### src/rtl/bpm_pkg.sv
// bpm_pkg: shared FSM encoding and accumulator width derivation for the baseline averager
package bpm_pkg;
  typedef enum logic [1:0] {IDLE, ACC, DIV, DONE} blState_e;
  function automatic int accWidth(input int adcBit, input int log2MaxWin);
    return adcBit + log2MaxWin;
  endfunction
endpackage

### src/rtl/baseline_div.sv
// baseline_div: sequential restoring unsigned divider with a fixed DIVIDEND_W-cycle latency
module baseline_div
  import bpm_pkg::*;
#(
  parameter int DIVIDEND_W = 24,
  parameter int DIVISOR_W = 9,
  parameter int QUOT_W = 16
) (
  input  logic                  clk,
  input  logic                  rst,
  input  logic                  start,
  input  logic [DIVIDEND_W-1:0] dividend,
  input  logic [DIVISOR_W-1:0]  divisor,
  output logic [QUOT_W-1:0]     quotient,
  output logic                  done
);
  localparam int IW = $clog2(DIVIDEND_W);
  logic [DIVIDEND_W-1:0] quo;
  logic [DIVISOR_W-1:0] rem, den, diff;
  logic [DIVISOR_W:0] trial;
  logic [IW-1:0] iter;
  logic run, fits;
  assign trial = {rem, quo[DIVIDEND_W-1]};
  assign fits = trial >= {1'b0, den};
  assign diff = DIVISOR_W'(trial - {1'b0, den});
  // done marks the cycle whose edge writes the last quotient bit; the quotient is final right after
  assign done = run && (iter == IW'(DIVIDEND_W - 1));
  assign quotient = quo[QUOT_W-1:0];
  // One restoring step per cycle: shift a dividend bit into the remainder, subtract if it fits
  always_ff @(posedge clk or negedge rst) begin
    if (!rst) begin
      quo <= '0;
      rem <= '0;
      den <= '0;
      iter <= '0;
      run <= 1'b0;
    end else if (start) begin
      quo <= dividend;
      rem <= '0;
      den <= divisor;
      iter <= '0;
      run <= 1'b1;
    end else if (run) begin
      quo <= {quo[DIVIDEND_W-2:0], fits};
      rem <= fits ? diff : trial[DIVISOR_W-1:0];
      iter <= iter + IW'(1);
      run <= !done;
    end
  end
endmodule

### src/rtl/baseline_avg.sv
// baseline_avg: gated per-channel baseline averager with shift fast path and divider gap path
module baseline_avg
  import bpm_pkg::*;
#(
  parameter int ADC_BIT = 16,
  parameter int N_CH = 4,
  parameter int LOG2_MAX_WIN = 8
) (
  input  logic                      clk,
  input  logic                      rst,
  input  logic                      in_valid,
  input  logic [N_CH*ADC_BIT-1:0]   din,
  input  logic [3:0]                win_log2,
  output logic                      out_valid,
  output logic [N_CH*ADC_BIT-1:0]   BL_data,
  output logic [LOG2_MAX_WIN:0]     bl_count,
  output logic                      busy
);
  localparam int ACC_W = accWidth(ADC_BIT, LOG2_MAX_WIN);
  localparam int CW = LOG2_MAX_WIN + 1;
  blState_e state, stateNext;
  logic [ADC_BIT-1:0] lane [N_CH];
  logic [ACC_W-1:0] acc [N_CH];
  logic [ACC_W-1:0] accSum [N_CH];
  logic [ADC_BIT-1:0] res [N_CH];
  logic [ADC_BIT-1:0] quot [N_CH];
  logic [N_CH-1:0] divDoneV;
  logic [CW-1:0] cnt, cntInc, winSize;
  logic [3:0] win, winClamp;
  logic armed, divUsed, divStart, divDone;
  assign cntInc = cnt + CW'(1);
  assign winSize = CW'(1) << win;
  assign winClamp = (win_log2 > 4'(LOG2_MAX_WIN)) ? 4'(LOG2_MAX_WIN) : win_log2;
  assign divStart = (state == ACC) && !in_valid;
  assign divDone = &divDoneV;
  assign busy = state != IDLE;
  for (genvar c = 0; c < N_CH; c++) begin : gLane
    assign lane[c] = din[c*ADC_BIT +: ADC_BIT];
    assign accSum[c] = acc[c] + ACC_W'(lane[c]);
    baseline_div #(
      .DIVIDEND_W(ACC_W),
      .DIVISOR_W(CW),
      .QUOT_W(ADC_BIT)
    ) uDiv (
      .clk(clk),
      .rst(rst),
      .start(divStart),
      .dividend(acc[c]),
      .divisor(cnt),
      .quotient(quot[c]),
      .done(divDoneV[c])
    );
  end
  // State register
  always_ff @(posedge clk or negedge rst) begin
    if (!rst) state <= IDLE;
    else state <= stateNext;
  end
  // Next state: a zero exponent closes the window on its first sample
  always_comb begin
    stateNext = state;
    case (state)
      IDLE: if (in_valid && armed) stateNext = (winClamp == 4'd0) ? DONE : ACC;
      ACC: if (!in_valid) stateNext = DIV;
           else if (cntInc == winSize) stateNext = DONE;
      DIV: if (divDone) stateNext = DONE;
      DONE: stateNext = IDLE;
    endcase
  end
  // Datapath: accumulate, track the shifted mean for the fast path, publish on DONE
  always_ff @(posedge clk or negedge rst) begin
    if (!rst) begin
      for (int c = 0; c < N_CH; c++) begin
        acc[c] <= '0;
        res[c] <= '0;
      end
      cnt <= '0;
      win <= '0;
      armed <= 1'b1;
      divUsed <= 1'b0;
      out_valid <= 1'b0;
      BL_data <= '0;
      bl_count <= '0;
    end else begin
      out_valid <= 1'b0;
      if (!in_valid) armed <= 1'b1;
      case (state)
        IDLE: if (in_valid && armed) begin
          armed <= 1'b0;
          cnt <= CW'(1);
          win <= winClamp;
          divUsed <= 1'b0;
          for (int c = 0; c < N_CH; c++) begin
            acc[c] <= ACC_W'(lane[c]);
            res[c] <= lane[c];
          end
        end
        ACC: if (in_valid) begin
          cnt <= cntInc;
          for (int c = 0; c < N_CH; c++) begin
            acc[c] <= accSum[c];
            res[c] <= ADC_BIT'(accSum[c] >> win);
          end
        end else divUsed <= 1'b1;
        DONE: begin
          out_valid <= 1'b1;
          bl_count <= cnt;
          for (int c = 0; c < N_CH; c++)
            BL_data[c*ADC_BIT +: ADC_BIT] <= divUsed ? quot[c] : res[c];
        end
        default: ;
      endcase
    end
  end
endmodule

### config.mk
export PLATFORM = ihp-sg13g2
export DESIGN_NAME = baseline_avg
export DESIGN_NICKNAME = d
export VERILOG_FILES = /design/src/rtl/bpm_pkg.sv /design/src/rtl/baseline_div.sv /design/src/rtl/baseline_avg.sv
export SDC_FILE = /design/constraint.sdc
export NUM_CORES = 1
export LEC_CHECK = 0
export ABC_AREA = 1
export BUFFER_PORTS_ARGS = -buffer_cell sg13g2_buf_2
export CORE_ASPECT_RATIO = 1.5
export CORE_MARGIN = 20
export CORE_UTILIZATION = 40
export CTS_CLUSTER_DIAMETER = 200
export DETAILED_ROUTE_END_ITERATION = 8
export PLACE_DENSITY = 0.68
export SLEW_MARGIN = 10
export SYNTH_ARGS = -nofsm -noshare
export SYNTH_HDL_FRONTEND = slang
export SYNTH_SLANG_ARGS = --single-unit
### constraint.sdc
create_clock -name clk -period 2.08 [get_ports clk]
set_input_delay 0.104 -clock clk [delete_from_list [all_inputs] [get_ports clk]]
set_output_delay 0.104 -clock clk [all_outputs]
set_load 0.05 [all_outputs]
* After elaboration in Yosys (flattened, before gate mapping)
Index checks and enable logic that the tools add are counted.
Word-level totals: bits in registers 416, bits in latches 0, RAM bits 0, memory bits (read-only) 0, bits of input ports 71, output and inout bits 75, word-level logic and storage cells 156, memories kept 0
Operators by class: add/sub/neg operators 13, $mul 0, divide/modulo/power cells 0, $lt $le $gt $ge 5, eq/ne operators 13, shift operators 5, multiplexer cells 63, bitwise logic cells 0, reduce and logical (&&, ||, !) cells 24
Operators by type and width (count):
- 24-bit two-way mux | 8
- 96-bit two-way mux | 2
- 96-bit case mux with 2 select lines | 1
- 64-bit two-way mux | 2
- 64-bit case mux with 2 select lines | 1
- 9-bit two-way mux | 14
- 24-bit by 16-bit adder with 24-bit output | 4
- 24-bit by 4-bit right shift with 16-bit output | 4
- 16-bit two-way mux | 4
- 10-bit by 9-bit greater-or-equal comparator with 1-bit output | 4
- 5-bit two-way mux | 8
- 9-bit subtractor | 4
- 5-bit by 1-bit adder with 5-bit output, second input constant | 4
- 5-bit equality test, second input constant | 4
- 9-bit case mux with 2 select lines | 1
- 1-bit two-way mux | 14
- 2-bit nonzero test | 6
- 2-bit two-way mux | 5
- 9-bit by 1-bit adder with 9-bit output, second input constant | 1
- 9-bit equality test | 1
- 3-bit AND reduction | 3
- 1-bit by 4-bit << shifter with 9-bit output, first input constant | 1
- 2-bit != test, second input constant | 4
- 2-bit case mux with 4 select lines | 1
- 12 further kinds | 22

* Logic depth before layout (Yosys ltp)
Gate-level depths: netlist of the first run.
word-level depth 6, gate-level depth with buffers 33, depth with buffers taken out 32

* Modules after synthesis
From an unflattened synthesis of the first run, not the netlist that was laid out.
Second synthesis, totals: cells, all modules 3868, area, all modules 50756.4 sq um
Modules (own cells, without submodules):
- baseline_avg | instances 1, cells each 2596, area each 32489.5 sq um, sequential area each 12296.2 sq um
- baseline_div | instances 4, cells each 318, area each 4566.7 sq um, sequential area each 2351.5 sq um

* Worst setup path after synthesis of the first run
Ideal clock, no wire load.
path type register to register, from register acc[48] (netlist bit), to register res[42] (netlist bit), library setup time 0.121 ns, arrival 2.145 ns, data required time 1.959 ns, setup slack -0.186 ns, stages on the path, launching flop included 28, buffers on the path 2, period minus slack after synthesis 2.266 ns, cells stage by stage dfrbpq_1 > buf_8 > nand2_2 > o21ai_1 > nand2_2 > nand2_2 > nand2_2 > nand3_1 > nand3_1 > nand2_2 > nand3_1 > nand2_2 > nand2_2 > nand2_2 > nand2_2 > nand2_2 > nand3_1 > nand2_2 > nand3_1 > buf_4 > nor3_2 > nand2_2 > nor2_2 > xnor2_1 > a21oi_2 > nor3_1 > o21ai_1 > a21oi_2
On the way: cells in the longest elaborated chain, start to end 4
Ends and longest elaborated chain:
- start, declared | line baseline_avg.sv:23 | logic [ACC_W-1:0] acc [N_CH];
- start signal, assigned by index | line baseline_avg.sv:94 | acc[c] <= ACC_W'(lane[c]);
- start signal, assigned by index | line baseline_avg.sv:101 | acc[c] <= accSum[c];
- 24-bit by 16-bit adder with 24-bit output | line baseline_avg.sv:39 | assign accSum[c] = acc[c] + ACC_W'(lane[c]);
- 24-bit by 4-bit right shift with 16-bit output | line baseline_avg.sv:102 | res[c] <= ADC_BIT'(accSum[c] >> win);
- 64-bit two-way mux | line baseline_avg.sv:98 | ACC: if (in_valid) begin
- 64-bit case mux with 2 select lines | line baseline_avg.sv:87 | case (state)
- end signal, assigned by index | line baseline_avg.sv:95 | res[c] <= lane[c];
- end signal, assigned by index | line baseline_avg.sv:102
- end, declared | line baseline_avg.sv:25 | logic [ADC_BIT-1:0] res [N_CH];
No other way between the ends. The select of a mux whose other input is x is not followed. A chain may end at the register's enable or synchronous reset.

* Final worst setup path of the first run
from register acc[48] (netlist bit), to register res[38] (netlist bit)
Same word-level chain as after synthesis.

==> results.yml, run 1 <==
outcome:
  violations: "negative setup slack"
  status: "finished with violations"
grt:
  busiest_layer: "Metal2"
  use_metal2_pct: 27.45
  grt_max_degree: 9
  grt_pass1_wl_um: 186300
  antenna_found_initial: 1
  grt.metal3_usage_pct: 15.00
  use_metal4_pct: 1.152
  grt_pass1_vias: 26498
  grt_usage_pct: 10.58
  overflow: 0
timing:
  rsz0062_at_grt: "yes"
  finalCriticalPeriod_ns: 2.542
  maxSlewViolCount: 0
  drv_fanout: 0
  slew_headroom_pct: 79.22
  min_period_over_period_pct: 122.2
  max_freq_ghz: 0.3934
  hold_violations: 0
  fin_skew_ns: 0.009349
  setup_ws_ns: -0.4619
  setup_violations: 74
  tightest_slew_ns: 0.5210
synth:
  yosys.cell_types.count: 34
  syn_area_mm2: 0.04791
  synthTopCellsByArea: "dfrbpq_1 (43%), nand2_1 (14%), nand3_1 (6.6%)"
  syn_inst: 3670
  synth_ff_type: "dfrbpq_1"
  synth-seq-cells: 416
  synth_top_area_share_pct: 42.54
  ys_seq_area_share_pct: 42.54
  synthesis.nets: 3741
  yosysWarningCount: 1
  netlist.top_cell.by_area: "dfrbpq_1"
  synth_area_per_cell_um2: 13.05
clocking:
  h-tree-depth: 3
  tritoncts: "done"
  cts.sinks: 416
  numCtsBuffers: 61
  cts_root_buf: "buf_16"
  clockBufferDepth: 3
  clk_latency_ns: 0.30
  clk_pin_slew_ns: 0.03
floorplanning:
  start_util_pct: 40.46
  core_mm2: 0.1184
  io_pins: 146
  dieArea_mm2: 0.1496
  num_rows: 111
  fp.dieW_um: 322.6
  die_y_um: 463.9
  num_tap_cells: 0
critical_path:
  max_stage_delay_ns: 0.19
  worstSetupPathType: "reg2reg"
  startpoint: "acc[48]$_DFFE_PN0P_"
  path_common_cell: "nand2_2"
  end_kind: "flip-flop"
  worst_ep_required_time_ns: 2.25
  r2r_start: "acc[48]$_DFFE_PN0P_"
  cp_max_fo: 3
  cp-start-kind: "flip-flop"
  arrival_ns: 2.72
  crit_slowest_cell: "dfrbpq_2"
finish:
  num_antenna_cells: 0
  fin_nets: 4622
  layout.area.seq_mm2: 0.02040
  drive_above_1_share_pct: 14.76
  multi_input_area_mm2: 0.02422
  area_growth_pct: 21.57
  fill_cells: 7127
  post_layout_nonfiller_instances: 4553
placement:
  portBuffers: 145
  place_hpwl_um: 96490
  gp_congestion: 0.5180
  numPlacedInstances: 4275
  dpl_worst_slack_ns: -0.4317
detailed_routing:
  num_vias: 27927
  dr.pass1.iters: 5
  routed_via_density: 6.134
  drtAntennaViolNets: 0
  wire_per_inst_um: 27.19
  drc: 0
  drtIter0Drc: 1725
  wirelength_um: 123800
pwr:
  ir_drop_mv: 23.43
  p_leak_uw: 4.065
  power_density_mw_per_mm2: 792.5
worst_hold_path:
  hp-start: "din[63]"
  hold_path.class: "in2reg"
run:
  maxCapViolations: 0
path summary, 6_finish.rpt:
check	end	slack, ns	cells past startpoint
max	res[38]$_DFFE_PN0P_	-0.46	30
min	acc[15]$_DFFE_PN0P_	0.09	3
max reg2reg	res[38]$_DFFE_PN0P_	-0.46	30
min reg2reg	bl_count[0]$_DFFE_PN0P_	0.29	2
max in group asynchronous	BL_data[54]$_DFFE_PN0P_	1.17	5
min in group asynchronous	BL_data[2]$_DFFE_PN0P_	0.20	2
synthesized netlist by cell type (3+ instances only):
library cell    n
a21o_1         31
a21oi_1       257
a21oi_2         4
a221oi_1        6
a22oi_1       177
and2_1         28
and3_1          5
buf_1         207
buf_16          3
buf_2          17
buf_4          15
buf_8          11
dfrbpq_1      416
inv_1         383
inv_2           3
inv_4           3
mux2_1          7
nand2_1       921
nand2_2        47
nand2b_1       70
nand2b_2        6
nand3_1       348
nand4_1        15
nor2_1        209
nor2_2          3
nor2b_1        33
nor3_1         25
o21ai_1       278
xnor2_1        78
xor2_1         57
layout by cell type, fill, tap and decap left out, types with 11 or more instances in the layout:
| cell type | n |
|---|---|
| inv_2 | 15 |
| dfrbpq_1 | 405 |
| nor3_1 | 21 |
| buf_2 | 227 |
| and2_1 | 27 |
| buf_16 | 66 |
| xnor2_1 | 78 |
| nand4_1 | 15 |
| nand3_1 | 348 |
| a21o_1 | 31 |
| xor2_1 | 57 |
| nor2b_1 | 30 |
| inv_1 | 371 |
| buf_4 | 12 |
| nor2_1 | 195 |
| a22oi_1 | 177 |
| nand2_2 | 224 |
| dfrbpq_2 | 11 |
| nand2_1 | 744 |
| nor2_2 | 17 |
| a21oi_1 | 192 |
| buf_1 | 815 |
| o21ai_1 | 278 |
| a21oi_2 | 69 |
| nand2b_1 | 68 |
worst max-delay path, delay by kind of cell, from the launching register on:
family	cells	cell delay, ns
AND/OR/NAND/NOR	24	1.73
buffers and inverters	4	0.29
AO/OA/AOI/OAI	2	0.21
flip-flops	1	0.19
through the flow:
step	TNS, ns	total power (µW)	area, µm²	util (%)	hold WS [ns]
after floorplan	-2.236	30150	48000	-	0.2010
after global placement	-19.65	36410	52410	44.26	0.2787
after detailed placement	-22.92	36660	52410	44.26	0.2821
after CTS	-20.22	44910	57440	48.50	0.03851
after global routing	-43.72	49030	58250	49.18	0.04305
final	-22.56	46160	58250	49.18	0.09472
where the power goes:
group	total [µW]	internal [µW]	switching (µW)
Clock	7010	4540	2470
Combinational	21600	8270	13400
Sequential	17500	15900	1640
Total	46200	28700	17500
final cells by class:
class,count,share of cell area [%]
sequential,416,35.02
timing repair buffer,1071,14.62
clock buffer,65,5.062
inverter,389,3.710
multi-input combinational,2612,41.59
per-layer routing:
layer | vias up | routed length, µm | share of wire, %
Metal3 | 1120 | 49430 | 40
Metal5 | - | 99 | 0.080
Metal2 | 12739 | 63970 | 52
Metal4 | 13 | 10310 | 8.3
Metal1 | 14055 | - | -
cell families (layout without fill, tap and decap cells):
kind of cell / after synthesis / after routing / synth area share (%)
buf+inv: 642 / 1525 / 9.204
simple gates: 1717 / 1717 / 28.63
flops: 416 / 416 / 42.54
compound gates: 753 / 753 / 15.26
xor+xnor: 135 / 135 / 4.091
mux: 7 / 7 / 0.2651
registers in the layout (all words and copies together) (netlist names):
register	cells
BL_data	64
acc	96
armed	1
bl_count	9
cnt	9
divUsed	1
gLane.uDiv.den	9
gLane.uDiv.iter	20
gLane.uDiv.quo	96
gLane.uDiv.rem	36
gLane.uDiv.run	4
out_valid	1
res	64
state	2
win	4
what timing repair did:
| action | in CTS | in global routing |
|---|---|---|
| hold endpoints to repair | 5 | 0 |
| endpoints found under the setup margin | 91 | 154 |
| hold buffers | 8 | 0 |
| pin swaps | 95 | 152 |
| gates resized for setup | 137 | 191 |
| setup buffers | 220 | 85 |
(Power assumes the default switching activity.)
==> inputs of run 2 (changes only) <==
- CTS_BUF_LIST: default -> sg13g2_buf_2 sg13g2_buf_4 sg13g2_buf_8
==> run 2 against run 1 <==
The flow still finishes with violations (negative setup slack). Total power is 5.5% lower. Worst setup slack lost 0.051 ns. Register-to-register slack worse by 0.05 ns. Clock skew is 0.0063 ns higher. Final cell count is 0.31% higher. Sequential power is essentially flat.
==> results.yml, run 2 (synthesis results as in run 1) <==
outcome:
  status: "finished with violations"
  violations: "negative setup slack"
floorplanning:
  start_util_pct: 40.46
  num_rows: 111
  num_tap_cells: 0
  fp.dieW_um: 322.6
  dieArea_mm2: 0.1496
  die_y_um: 463.9
  io_pins: 146
  core_mm2: 0.1184
pwr:
  p_leak_uw: 4.094
  power_density_mw_per_mm2: 765.0
  power_uw: 43610
  ir_drop_mv: 17.87
finish:
  top_regs: "acc: 96 flops, gLane.uDiv.quo: 96 flops"
  drive_above_1_share_pct: 14.60
  fill_cells: 7254
  final_common_cell: "buf_1"
  multi_input_area_mm2: 0.02423
  layout.area.seq_mm2: 0.02040
  fin_nets: 4636
  num_antenna_cells: 0
  area_growth_pct: 18.97
  final_cell_mix: "buf_1 (832), nand2_1 (752), dfrbpq_1 (405)"
detailed_routing:
  drc: 0
  num_vias: 27958
  drtAntennaViolNets: 0
  metal2_length_um: 64370
  wl_metal4_um: 9493
  dr_wl_metal3_um: 49530
  drtIter0Drc: 1749
  wire_per_inst_um: 27.03
  routed_via_density: 6.122
  wirelength_um: 123500
  dr.pass1.iters: 6
clocking:
  h-tree-depth: 3
  clk_latency_ns: 0.34
  clk_pin_slew_ns: 0.03
  numCtsBuffers: 61
  cts.sinks: 416
  tritoncts: "done"
  clockBufferDepth: 3
  cts_root_buf: "buf_8"
worst_hold_path:
  hold_depth: 3
  hold_path.class: "in2reg"
  hold_path_end: "acc[15]$_DFFE_PN0P_"
  hp-start: "din[63]"
placement:
  gp_congestion: 0.5180
  portBuffers: 145
  place_hpwl_um: 96490
grt:
  antenna_found_initial: 1
  overflow: 0
  grt_max_degree: 9
  grt_pass1_wl_um: 185100
  grt_usage_pct: 10.51
  grt_pass1_vias: 26491
critical_path:
  worst_ep_required_time_ns: 2.29
  rr_worst_depth: 26
  end_kind: "flip-flop"
  r2r_start: "acc[48]$_DFFE_PN0P_"
  arrival_ns: 2.80
  startpoint: "acc[48]$_DFFE_PN0P_"
  worst_r2r_endpoint: "res[33]$_DFFE_PN0P_"
  cp-start-kind: "flip-flop"
  cp_max_fo: 3
  worstSetupPathType: "reg2reg"
  rrSetupSlack_ns: -0.51
timing:
  drv_fanout: 0
  hold_violations: 0
  setup_violations: 76
  holdWs_ns: 0.05031
  slew_headroom_pct: 79.64
  setup_ws_ns: -0.5127
  min_period_over_period_pct: 124.6
  max_freq_ghz: 0.3857
  finalCriticalPeriod_ns: 2.593
  rsz0062_at_grt: "yes"
  tightest_slew_ns: 0.5105
  maxSlewViolCount: 0
  fin_skew_ns: 0.01560
run:
  maxCapViolations: 0
-- run 2: cell count changes in the layout (fill, tap and decap cells not counted), sizes merged --
cell         previous run  this run
dlygate4sd3             8         9
buf                  1128      1141
-- run 2: area by class of cell --
type,instances,area share (%)
multi-input combinational,2612,42.51
clock buffer,65,2.690
inverter,389,3.788
sequential,416,35.79
timing repair buffer,1085,15.22
-- run 2: worst max path at each step --
stage	slack (ns)	endpoint	cells past startpoint
after floorplan	-0.19	res[42]$_DFFE_PN0P_	27
after global placement	-0.42	res[58]$_DFFE_PN0P_	27
after detailed placement	-0.43	res[58]$_DFFE_PN0P_	27
after CTS	-0.40	res[39]$_DFFE_PN0P_	29
after global routing	-0.77	res[33]$_DFFE_PN0P_	26
final	-0.51	res[33]$_DFFE_PN0P_	26
-- run 2: power by group --
part	internal (µW)	switching, µW
combinational	8320	13400
sequential	15900	1650
clock	2300	2070
-- run 2: per-stage QoR --
stage          util (%)  worst slack (ns)  setup TNS (ns)  instances  instance area [µm²]
2_1_floorplan         -           -0.1858          -2.236       3670                48000
3_3_place_gp      44.26           -0.4200          -19.65       4275                52410
3_5_place_dp      44.26           -0.4317          -22.92       4275                52410
4_1_cts           47.31           -0.4049          -20.60       4547                56030
5_1_grt           48.13           -0.7677          -45.35       4567                57000
6_report          48.13           -0.5127          -24.27       4567                57000
-- run 2: worst max-delay path: stages, from the launching register on --
cell and delay, ns:
dfrbpq_2 0.19, nand2_2 0.05, o21ai_1 0.15, nand2_2 0.07
nand2_2 0.05, nand2_2 0.05, nand3_1 0.06, nand3_1 0.10
buf_1 0.10, nand2_2 0.04, buf_2 0.07, nand4_1 0.08
nand2_1 0.07, nand3_1 0.12, nand2_2 0.06, nand3_1 0.12
nand2_2 0.06, nand3_1 0.07, nand2_1 0.06, xnor2_1 0.20
nand2_1 0.11, nand3_1 0.06, nand3_1 0.13, nand3_1 0.10
nand4_1 0.16, nand2_1 0.08, a21oi_1 0.07
-- run 2: metal layers --
metal | vias to the layer above | share of wire [%] | global-route usage, %
Metal5 | - | 0.058 | 0
Metal4 | 13 | 7.7 | 1.332
Metal3 | 1102 | 40 | 15.04
Metal2 | 12777 | 52 | 26.93
Metal1 | 14066 | - | -
-- run 2: what timing repair did --
| action | 4_1_cts | 5_1_grt |
|---|---|---|
| gates resized for setup | 137 | 194 |
| hold buffers | 8 | 1 |
| setup buffers | 216 | 96 |
| hold endpoints to repair | 5 | 1 |
| pin swaps | 87 | 140 |
| endpoints found under the setup margin | 92 | 155 |
